===== src/rtl/pc_sequencer_if.sv =====
// Control/status bundle between the decode/control unit and the PC sequencer.
// master: control unit (drives stall/inc/jump/call/ret, observes pc and stack status).
// slave : pc_sequencer (consumes controls, drives pc, sp_level and stack flags).
interface pc_sequencer_if #(
  parameter int AW    = 8,
  parameter int DEPTH = 4
);
  localparam int SPW = $clog2(DEPTH + 1);

  logic          stall;
  logic          inc_en;
  logic          jump_en;
  logic [AW-1:0] jump_addr;
  logic          call_en;
  logic [AW-1:0] call_addr;
  logic          ret_en;
  logic [AW-1:0] pc;
  logic [SPW-1:0] sp_level;
  logic          stack_full;
  logic          stack_empty;
  logic          stack_err;

  modport master (
    output stall, inc_en, jump_en, jump_addr, call_en, call_addr, ret_en,
    input  pc, sp_level, stack_full, stack_empty, stack_err
  );

  modport slave (
    input  stall, inc_en, jump_en, jump_addr, call_en, call_addr, ret_en,
    output pc, sp_level, stack_full, stack_empty, stack_err
  );
endinterface


===== src/rtl/pc_sequencer.sv =====
// Program-counter sequencer for the fetch stage: increment, qualified jump, call/return via LIFO.
// Latency: every control takes effect on pc one clock later; all outputs come from registers.
// Backpressure: stall freezes pc and stack (jump qualifier still samples). Optional macro
// PC_STACK_GUARD_EN rejects call-on-full / ret-on-empty and raises a sticky stack_err.
// Ports: clk, rst (sync, active-high), bus (pc_sequencer_if.slave: controls in, pc/stack status out).
module pc_sequencer #(
  parameter int            AW         = 8,
  parameter int            DEPTH      = 4,
  parameter logic [AW-1:0] RESET_ADDR = '0,
  parameter int            JUMP_QUAL  = 1
) (
  input  logic           clk,
  input  logic           rst,
  pc_sequencer_if.slave  bus
);
  localparam int SPW = $clog2(DEPTH + 1);

  logic [AW-1:0]  pc_r, pc_nxt, pc_inc, top_val;
  logic [SPW-1:0] sp_r, sp_nxt;
  logic [AW-1:0]  stack_r [DEPTH];
  logic           jump_q;
  logic           push;        // write at sp, stack not full
  logic           push_shift;  // full: drop oldest entry, write newest at the top slot
  logic           full, empty;
`ifdef PC_STACK_GUARD_EN
  logic           err_set;
  logic           err_r;
`endif

  assign pc_inc = pc_r + AW'(1);
  assign full   = (sp_r == SPW'(DEPTH));
  assign empty  = (sp_r == '0);

  // Entry just below sp; chosen by comparison so no index-width games are needed.
  always_comb begin
    top_val = '0;
    for (int i = 0; i < DEPTH; i++) begin
      if (sp_r == SPW'(i + 1)) top_val = stack_r[i];
    end
  end

  always_comb begin
    pc_nxt     = pc_r;
    sp_nxt     = sp_r;
    push       = 1'b0;
    push_shift = 1'b0;
`ifdef PC_STACK_GUARD_EN
    err_set    = 1'b0;
`endif
    if (!bus.stall) begin
      if (bus.ret_en) begin
        if (!empty) begin
          pc_nxt = top_val;
          sp_nxt = sp_r - SPW'(1);
        end else begin
`ifdef PC_STACK_GUARD_EN
          err_set = 1'b1;
`else
          pc_nxt = RESET_ADDR;
`endif
        end
      end else if (bus.call_en) begin
        if (!full) begin
          push   = 1'b1;
          sp_nxt = sp_r + SPW'(1);
          pc_nxt = bus.call_addr;
        end else begin
`ifdef PC_STACK_GUARD_EN
          err_set = 1'b1;
`else
          push_shift = 1'b1;
          pc_nxt     = bus.call_addr;
`endif
        end
      end else if (bus.jump_en) begin
        // First cycle of a qualified jump holds pc and still blocks inc_en.
        if (JUMP_QUAL == 0 || jump_q) pc_nxt = bus.jump_addr;
      end else if (bus.inc_en) begin
        pc_nxt = pc_inc;
      end
    end
  end

  always_ff @(posedge clk) begin
    if (rst) begin
      pc_r   <= RESET_ADDR;
      sp_r   <= '0;
      jump_q <= 1'b0;
    end else begin
      jump_q <= bus.jump_en;  // samples even while stalled
      pc_r   <= pc_nxt;
      sp_r   <= sp_nxt;
    end
  end

  // Stack storage needs no reset: sp_level alone defines which entries are valid.
  always_ff @(posedge clk) begin
    if (!rst) begin
      for (int i = 0; i < DEPTH; i++) begin
        if (push && sp_r == SPW'(i)) stack_r[i] <= pc_inc;
      end
      for (int i = 0; i < DEPTH - 1; i++) begin
        if (push_shift) stack_r[i] <= stack_r[i + 1];
      end
      if (push_shift) stack_r[DEPTH - 1] <= pc_inc;
    end
  end

`ifdef PC_STACK_GUARD_EN
  always_ff @(posedge clk) begin
    if (rst)          err_r <= 1'b0;
    else if (err_set) err_r <= 1'b1;
  end
  assign bus.stack_err = err_r;
`else
  assign bus.stack_err = 1'b0;
`endif

  assign bus.pc          = pc_r;
  assign bus.sp_level    = sp_r;
  assign bus.stack_full  = full;
  assign bus.stack_empty = empty;
endmodule


===== src/flat_wrapper.sv =====
// flat-port wrapper written by rule: the top's interface ports become plain ports
module pc_sequencer_flat 
#(
  parameter int            AW         = 8,
  parameter int            DEPTH      = 4,
  parameter logic [AW-1:0] RESET_ADDR = '0,
  parameter int            JUMP_QUAL  = 1
)
  (clk, rst, bus_stall, bus_inc_en, bus_jump_en, bus_jump_addr, bus_call_en, bus_call_addr, bus_ret_en, bus_pc, bus_sp_level, bus_stack_full, bus_stack_empty, bus_stack_err);
  pc_sequencer_if #(.AW(AW), .DEPTH(DEPTH)) bus_i ();
  input  logic clk;
  input  logic rst;
  input wire logic [$bits(bus_i.stall)-1:0] bus_stall;
  input wire logic [$bits(bus_i.inc_en)-1:0] bus_inc_en;
  input wire logic [$bits(bus_i.jump_en)-1:0] bus_jump_en;
  input wire logic [$bits(bus_i.jump_addr)-1:0] bus_jump_addr;
  input wire logic [$bits(bus_i.call_en)-1:0] bus_call_en;
  input wire logic [$bits(bus_i.call_addr)-1:0] bus_call_addr;
  input wire logic [$bits(bus_i.ret_en)-1:0] bus_ret_en;
  output wire logic [$bits(bus_i.pc)-1:0] bus_pc;
  output wire logic [$bits(bus_i.sp_level)-1:0] bus_sp_level;
  output wire logic [$bits(bus_i.stack_full)-1:0] bus_stack_full;
  output wire logic [$bits(bus_i.stack_empty)-1:0] bus_stack_empty;
  output wire logic [$bits(bus_i.stack_err)-1:0] bus_stack_err;
  assign bus_i.stall = bus_stall;
  assign bus_i.inc_en = bus_inc_en;
  assign bus_i.jump_en = bus_jump_en;
  assign bus_i.jump_addr = bus_jump_addr;
  assign bus_i.call_en = bus_call_en;
  assign bus_i.call_addr = bus_call_addr;
  assign bus_i.ret_en = bus_ret_en;
  assign bus_pc = bus_i.pc;
  assign bus_sp_level = bus_i.sp_level;
  assign bus_stack_full = bus_i.stack_full;
  assign bus_stack_empty = bus_i.stack_empty;
  assign bus_stack_err = bus_i.stack_err;
  pc_sequencer #(.AW(AW), .DEPTH(DEPTH), .RESET_ADDR(RESET_ADDR), .JUMP_QUAL(JUMP_QUAL)) u_core (.clk(clk), .rst(rst), .bus(bus_i));
endmodule

===== config.mk =====
export PLATFORM = ihp-sg13g2
export DESIGN_NAME = pc_sequencer_flat
export DESIGN_NICKNAME = d
export VERILOG_FILES = /design/src/rtl/pc_sequencer_if.sv /design/src/rtl/pc_sequencer.sv /design/src/flat_wrapper.sv
export SDC_FILE = /design/constraint.sdc
export NUM_CORES = 1
export LEC_CHECK = 0
export ABC_AREA = 1
export BUFFER_PORTS_ARGS = -buffer_cell sg13g2_buf_2
export CAP_MARGIN = 10
export CORE_MARGIN = 30
export CORE_UTILIZATION = 30
export CTS_CLUSTER_DIAMETER = 50
export DETAILED_ROUTE_END_ITERATION = 10
export GPL_ROUTABILITY_DRIVEN = 0
export PLACE_DENSITY_LB_ADDON = 0.2
export SETUP_SLACK_MARGIN = 0.15
export SYNTH_ARGS = -nofsm -noshare
export SYNTH_HDL_FRONTEND = slang
export SYNTH_SLANG_ARGS = --single-unit

===== constraint.sdc =====
create_clock -name clk -period 1.2 [get_ports clk]
set_clock_uncertainty 0.1 [all_clocks]
set_input_delay 0.06 -clock clk [delete_from_list [all_inputs] [get_ports clk]]
set_output_delay 0.06 -clock clk [all_outputs]
set_load 0.01 [all_outputs]

# Word-level counts from Yosys, hierarchy flattened
# Memories as Yosys holds them, arrays and structs flattened.
# Cells that the tools add are included.
# classes
n_addsub	3
mul	0
div	0
order_cmp	0
n_eq_ne	7
n_shift	0
n_mux	41
bitwise	5
reduce_logical	9
# ops
cell	count
$mux W8	14
$mux W1	23
$mux W3	4
$add A8 B1 Y8 const B	1
$eq A3 B2 Y1 const B	2
$logic_and A1 B1 Y1	4
$ne A2 B2 Y1 const B	2
$ne A4 B1 Y1 const B	1
$or A1 B1 Y1	4
$reduce_and A4 Y1	1
$reduce_bool A4 Y1	1
$add A3 B1 Y3 const B	1
$eq A3 B1 Y1 const B	1
$eq A3 B3 Y1 const B	1
$logic_not A3 Y1	1
$reduce_and A3 Y1	1
$sub A3 B1 Y3 const B	1
$reduce_bool A2 Y1	1
$not A1 Y1	1
# word_totals
ff_bits	12
latchBits	0
mem_bits_rw	32
mem_bits_ro	0
input_bits	23
out_inout_bits	14
wordCells	69
memories	1
# mem_list
name	depth	word_bits	read_ports	rd_clocked_by_memory_dff	wr	line	source
u_core.stack_r	4	8	4	0	4	pc_sequencer.sv:20	logic [AW-1:0] stack_r [DEPTH];

# Longest topological paths before layout
# Gate-level depths: netlist of the first run.
# depth
depth_word	10
ltp_mapped	11

# Worst setup path before layout of the first run
# Ideal clock, no wire load.
# synth_path
path_type	register to register
start	reg u_core.sp_r[1], in the netlist u_core.bus.sp_level[1]
end	mem u_core.stack_r[1][3]
arrival_time_ns	0.980
t_required_ns	0.978
slack_ns	-0.002
path_stages_with_launch	11
path_buffers	1
period_less_slack_ns	1.202
cell_sequence	dfrbpq_1 nor2_2 nand2_2 inv_4 nor2_1 inv_1 nand2_2 buf_4 nand2_2 o21ai_1 mux2_1
# synth_lines
item	line	source
start, declared	pc_sequencer.sv:19	logic [SPW-1:0] sp_r, sp_nxt;
start signal, assigned	pc_sequencer.sv:92	sp_r <= sp_nxt;
end, declared	pc_sequencer.sv:20	

==> run_results.csv, run 1 <==
group,metric,value,unit
routing,drt_drc_violations_left,0,
pwr,clkPwrFrac,17.3,%
cells_and_area,fin_util,42.77,%
hold_path,hp-start,"bus_call_addr[4]",
clock_tree,cts_sinks,44,
critical_path,reg2reg_to,"u_core.stack_r[1][6]",
grt,grt_max_degree,9,
cells_and_area,drive_gt1_share,27.59,%
yosys,yosysTopAreaCell,"dfrbpq_1",
clock_tree,clockRootBuffer,"buf_4",
yosys,synth_top_area_share,46.95,%
die,rows,32,
clock_tree,clk_path_buf_depth,2,
hold_path,hold_path_depth,5,
die,n_tap_cell,0,
pwr,swShare,22.13,%
clock_tree,numCtsBuffers,9,
yosys,ys_seq_area_share,46.95,%
routing,postRouteAntennaNets,0,
pwr,fin_total_pwr,0.003869,W
cells_and_area,instances_no_fill,493,
grt,overflow,0,
die,die_h,183.7,um
grt,first_global_vias,2685,
sta,worst_pin_slew,0.2038,ns
yosys,syn-mean-instance-area,14.04,sq um
grt,grt_usage,4.220,%
place,pre_cts_slack,-0.02679,ns
sta,drv_fanout,0,
grt,antenna_found_initial,0,
cells_and_area,diodes,0,
clock_tree,clock_latency,0.24,ns
pwr,power.switching,0.0008561,W
critical_path,start_kind,"flop",
die,core_area,14920,sq um
critical_path,required,1.21,ns
cells_and_area,layout.nets,511,
sta,fmax,840.0,MHz
place,numPortBuffers,35,
routing,vias_per_cell,5.211,
clock_tree,clkTransAtPathRegs,0.05,ns
routing,drt_wl_total,10.50,mm
place,dp_hpwl,8.324,mm
sta,post-route-period-util,99.20,%
yosys,synth_warnings,1,
hold_path,hp-class,"in -> reg",
sta,drv_slew,0,
pwr,ir_drop,0.009248,V
routing,first_iter_violations,131,
die,io_pins,37,
sta,setup_viol,0,
pwr,internal-power,0.003013,W
place,dpl.cell_count,441,
hold_path,holdPathEnd,"u_core.bus.pc[4]",
routing,routedWlPerCell,21.29,um
routing,first_pass_iters,4,
sta,relSlewSlack,91.87,%
sta,rsz0062_at_grt,"true",
pwr,comb_power_share,17.7,%
sta,worst_slack,0.009545,ns
die,die_area,33750,sq um
critical_path,criticalPathCategory,"reg -> reg",
critical_path,crit_path_end_kind,"flop",
die,start_util,30.78,%
cells_and_area,area_growth,38.96,%
critical_path,crit_arrival,1.20,ns
grt,grt_pass1_wl,16.23,mm
outcome,status,"finished, final reports clean",
die,die_w,183.7,um
clock_tree,htreeDepth,3,
yosys,yosysUniqueCellTypes,28,
flow_run,maxCapViolCount,0,
routing,wl_metal4,106,um
clock_tree,cts_tree,"done",
critical_path,r2r-start,"u_core.bus.sp_level[0]",
critical_path,r2r_setup_slack,0.01,ns
routing,vias,2569,
critical_path,ff2ff_path_depth,11,
critical_path,crit_fanout,8,
pwr,powerDensity,606.3,nW/um^2
yosys,synthCells,327,
routing,wl_metal2,5.457,mm
pwr,p_leak,560.6,nW
sta,timing.setup.tns,0,ns
pwr,power_frac_seq,65.0,%
yosys,netlist_top_cells_area,"dfrbpq_1, a21oi_1, o21ai_1, inv_1, a22oi_1",
yosys,ys_ff_latch,44,
sta,period_needed,1.190,ns
routing,metal3_length,4.932,mm
yosys,syn_area,4592,sq um
sta,hold_viol_final,0,
==> registers in the layout, indices dropped and copies added (netlist names) <==
register	flops
u_core.bus.pc	8
u_core.bus.sp_level	3
u_core.jump_q	1
u_core.stack_r	32
==> worst max-delay path, cell delays in order (launching register included) <==
cell and delay, ns:
dfrbpq_2 0.23, nor2_2 0.08, nand2_2 0.09, inv_4 0.04, nor2_2 0.03, inv_2 0.03, nand2_2 0.10, buf_8 0.11
inv_4 0.03, buf_8 0.08, a21oi_1 0.06, a22oi_1 0.07
==> logic make-up (layout without fill, tap and decap cells) <==
group / count (synthesis) / in the layout / share of synthesized area, %
compound gates: 109 / 109 / 22.50
simple gates: 96 / 96 / 17.74
buf+inv: 67 / 190 / 9.326
flops: 44 / 44 / 46.95
xor+xnor: 5 / 5 / 1.581
mux: 4 / 4 / 1.581
other cells: 2 / 45 / 0.3161
==> layer usage <==
| layer | vias to the layer above | part of all wire, % | GRT usage, % |
|---|---|---|---|
| Metal1 | 1411 | - | - |
| Metal2 | 1134 | 52 | 9.999 |
| Metal3 | 24 | 47 | 7.153 |
| Metal4 | 0 | 1.0 | 0 |
| Metal5 | - | 0 | 0 |
==> power by group through the flow <==
| stage | logic (W) | registers [W] | clock network [W] |
|---|---|---|---|
| finish | 0.000686 | 0.00252 | 0.000668 |
| CTS | 0.000650 | 0.00252 | 0.000695 |
| global placement | 0.000580 | 0.00254 | 0 |
| floorplan | 0.000381 | 0.00251 | 0 |
| global route | 0.000767 | 0.00254 | 0.000752 |
| detailed placement | 0.000581 | 0.00254 | 0 |
==> Yosys cell counts (all sizes together) <==
master / n
a21oi: 44
a22oi: 25
and2: 3
and3: 1
buf: 10
dfrbpq: 44
inv: 57
mux2: 4
nand2: 33
nand2b: 2
nand3: 6
nand4: 1
nor2: 34
nor2b: 6
nor3: 7
nor4: 3
o21ai: 40
tiehi: 1
tielo: 1
xnor2: 3
xor2: 2
==> timing repair <==
action / CTS / global route
gates resized for setup: 39 / 33
pin swaps: 22 / 16
setup buffers: 19 / 12
hold endpoints to repair: 5 / 1
endpoints found under the setup margin: 42 / 45
hold buffers: 3 / 2
==> worst max-delay path by stage <==
stage,end,from,cells after the start,slack (ns)
after floorplan,u_core.stack_r[1][6],u_core.bus.pc[0],6,0.04
after global placement,u_core.stack_r[0][6],u_core.bus.pc[1],6,-0.01
after detailed placement,u_core.stack_r[1][6],u_core.bus.pc[0],6,-0.03
after CTS,u_core.stack_r[1][6],u_core.bus.pc[0],6,0.01
after global routing,u_core.stack_r[1][3],u_core.bus.sp_level[0],10,-0.06
final,u_core.stack_r[1][6],u_core.bus.sp_level[0],11,0.01
==> stage by stage <==
stage | hold WS (ns) | area [sq um]
floorplan | 0.01585 | 4950
global placement | 0.1215 | 5514
detailed placement | 0.1193 | 5514
CTS | 0.0005666 | 6067
global route | 0.004218 | 6381
finish | 0.009896 | 6381
==> area by class of cell <==
class / instances / area (sq um)
fillers: 980 / 8540
flip-flops and latches: 44 / 2165
multi-input cells: 214 / 2145
repair buffers: 117 / 1227
inverters: 57 / 344.7
tie cells: 45 / 326.6
clock buffers: 12 / 152.4
clock inverters: 4 / 21.77
==> cell usage in the layout, fill, tap and decap left out, drive strengths merged, types with 4 or more instances in the layout <==
master and instances:
buf 124, a22oi 25, nor2b 6, dfrbpq 44, mux2 4, o21ai 40
inv 61, nor3 7, nor2 34, tiehi 44, a21oi 44, nand2 33
dlygate4sd3 5, nand3 6
(Power assumes the default switching activity.)
==> inputs of run 2 (changes only) <==
Settings changed: GPL_TIMING_DRIVEN from default to 0.
==> run_results.csv, run 2 (same netlist as run 1, synthesis figures left out) <==
group,metric,value,unit
outcome,violations,"negative setup slack",
routing,postRouteAntennaNets,0,
cells_and_area,most-common-layout-cells,"buf_2, inv_1, tiehi, buf_1, o21ai_1",
clock_tree,htreeDepth,3,
critical_path,r2r-start,"u_core.bus.pc[1]",
clock_tree,numCtsBuffers,9,
die,die_area,33750,sq um
flow_run,maxCapViolCount,0,
cells_and_area,drive_gt1_share,29.92,%
place,placed_area,5362,sq um
sta,rsz0062_at_grt,"true",
cells_and_area,fin_util,44.37,%
place,dp_hpwl,8.685,mm
die,rows,32,
sta,setup_viol,19,
routing,drt_drc_violations_left,0,
hold_path,holdPathEnd,"u_core.bus.pc[5]",
routing,metal3_length,5.410,mm
routing,drt_wl_total,12.03,mm
clock_tree,clkTransAtPathRegs,0.05,ns
grt,grt_max_degree,9,
pwr,powerDensity,591.8,nW/um^2
grt,overflow,0,
grt,antenna_found_initial,0,
critical_path,r2r_setup_slack,-0.07,ns
cells_and_area,fin_area,6621,sq um
pwr,p_leak,557.5,nW
routing,first_pass_iters,4,
sta,relSlewSlack,91.47,%
sta,drv_fanout,0,
critical_path,ff2ff_path_depth,6,
place,pre_cts_slack,-0.5122,ns
routing,wl_metal2,6.285,mm
cells_and_area,layout.nets,516,
critical_path,crit_fanout,5,
sta,post-route-period-util,105.7,%
critical_path,crit_path_end_kind,"flop",
grt,grt_pass1_wl,18.22,mm
hold_path,hold_path_depth,6,
sta,worst_slack,-0.06812,ns
critical_path,reg2reg_to,"u_core.stack_r[1][5]",
critical_path,required,1.21,ns
clock_tree,cts_sinks,44,
sta,period_needed,1.268,ns
cells_and_area,diodes,0,
grt,grt_usage,4.863,%
die,io_pins,37,
sta,hold_ws,0.01929,ns
grt,first_global_vias,2738,
sta,fmax,788.6,MHz
sta,worst_pin_slew,0.2139,ns
die,n_tap_cell,0,
routing,vias,2742,
die,core_area,14920,sq um
die,die_w,183.7,um
clock_tree,cts_tree,"done",
hold_path,hp-start,"bus_call_en",
routing,vias_per_cell,5.506,
place,numPortBuffers,35,
cells_and_area,fillCellCount,936,
clock_tree,clk_path_buf_depth,2,
pwr,ir_drop,0.006469,V
die,die_h,183.7,um
critical_path,start_kind,"flop",
critical_path,crit_arrival,1.27,ns
routing,first_iter_violations,167,
sta,drv_slew,0,
cells_and_area,area_growth,44.17,%
routing,routedWlPerCell,24.16,um
die,start_util,30.78,%
critical_path,criticalPathCategory,"reg -> reg",
hold_path,hp-class,"in -> reg",
clock_tree,clockRootBuffer,"buf_4",
routing,wl_metal4,337,um
cells_and_area,final_common_cell,"buf_2",
cells_and_area,largest_reg_flops,32,
sta,hold_viol_final,0,
clock_tree,clock_latency,0.24,ns
outcome,status,"finished with violations",
cells_and_area,top_register,"u_core.stack_r",
[run 2: changes by cell type in the layout (fill, tap and decap cells not counted), moves of 2 or more]
cell,previous run,this run
inv_2,7,9
a21oi_2,5,8
buf_2,53,57
buf_16,0,5
inv_1,50,48
nor4_2,3,0
a21oi_1,39,36
nor4_1,0,3
buf_1,47,41
[run 2: repair_timing]
item / in CTS / in global routing
setup buffers: 44 / 14
endpoints found under the setup margin: 43 / 45
resized for setup: 66 / 29
endpoints found under the hold margin: 6 / 1
pin swaps: 23 / 22
cloned: 0 / 0
hold buffers: 5 / 1
[run 2: how the worst max path moves through the flow]
| stage | from | endpoint | slack [ns] | depth (start not counted) |
|---|---|---|---|---|
| global route | u_core.bus.pc[1] | u_core.stack_r[1][5] | -0.19 | 6 |
| floorplan | u_core.bus.pc[0] | u_core.stack_r[1][6] | 0.04 | 6 |
| CTS | u_core.bus.pc[0] | u_core.stack_r[1][5] | -0.07 | 6 |
| detailed placement | bus_ret_en | u_core.bus.pc[2] | -0.51 | 12 |
| finish | u_core.bus.pc[1] | u_core.stack_r[1][5] | -0.07 | 6 |
| global placement | u_core.bus.pc[0] | u_core.stack_r[1][6] | -0.23 | 6 |
[run 2: per-stage QoR]
| step | power (W) | setup TNS (ns) | cells |
|---|---|---|---|
| after floorplan | 0.002886 | 0 | 370 |
| after global placement | 0.003081 | -5.905 | 405 |
| after detailed placement | 0.003099 | -14.37 | 418 |
| after CTS | 0.003894 | -0.6687 | 483 |
| after global routing | 0.004102 | -3.615 | 498 |
| final | 0.003918 | -0.5771 | 498 |
[run 2: worst max-delay path, cell delays in order, from the launching register on]
cell,delay (ns)
dfrbpq_2,0.19
nand3_1,0.14
nor3_2,0.20
buf_2,0.13
xor2_1,0.18
nand2_2,0.10
a22oi_1,0.09
[run 2: routing by layer]
layer   part of all wire, %  global-route usage, %  vias up
Metal1                    -                      -     1420
Metal3                   45                  7.748       67
Metal5                    0                      0        -
Metal2                   52                  12.16     1255
Metal4                  2.8                      0        0
[run 2: final cells by class]
| type | count | area [sq um] | area share (%) |
|---|---|---|---|
| Timing Repair Buffer | 112 | 1312 | 19.81 |
| Sequential cell | 44 | 2166 | 32.72 |
| Multi-Input combinational cell | 214 | 2128 | 32.15 |
| Tie cell | 45 | 326.6 | 4.933 |
| Buffer | 10 | 165.1 | 2.494 |
| Clock inverter | 4 | 21.77 | 0.3289 |
| Clock buffer | 12 | 152.4 | 2.302 |
| Inverter | 57 | 348.4 | 5.262 |
[run 2: power by group]
group	switching, W	internal, W
Clock	0.000362	0.000314
Combinational	0.000396	0.000330
Sequential	0.000130	0.00239
Total	0.000888	0.00303
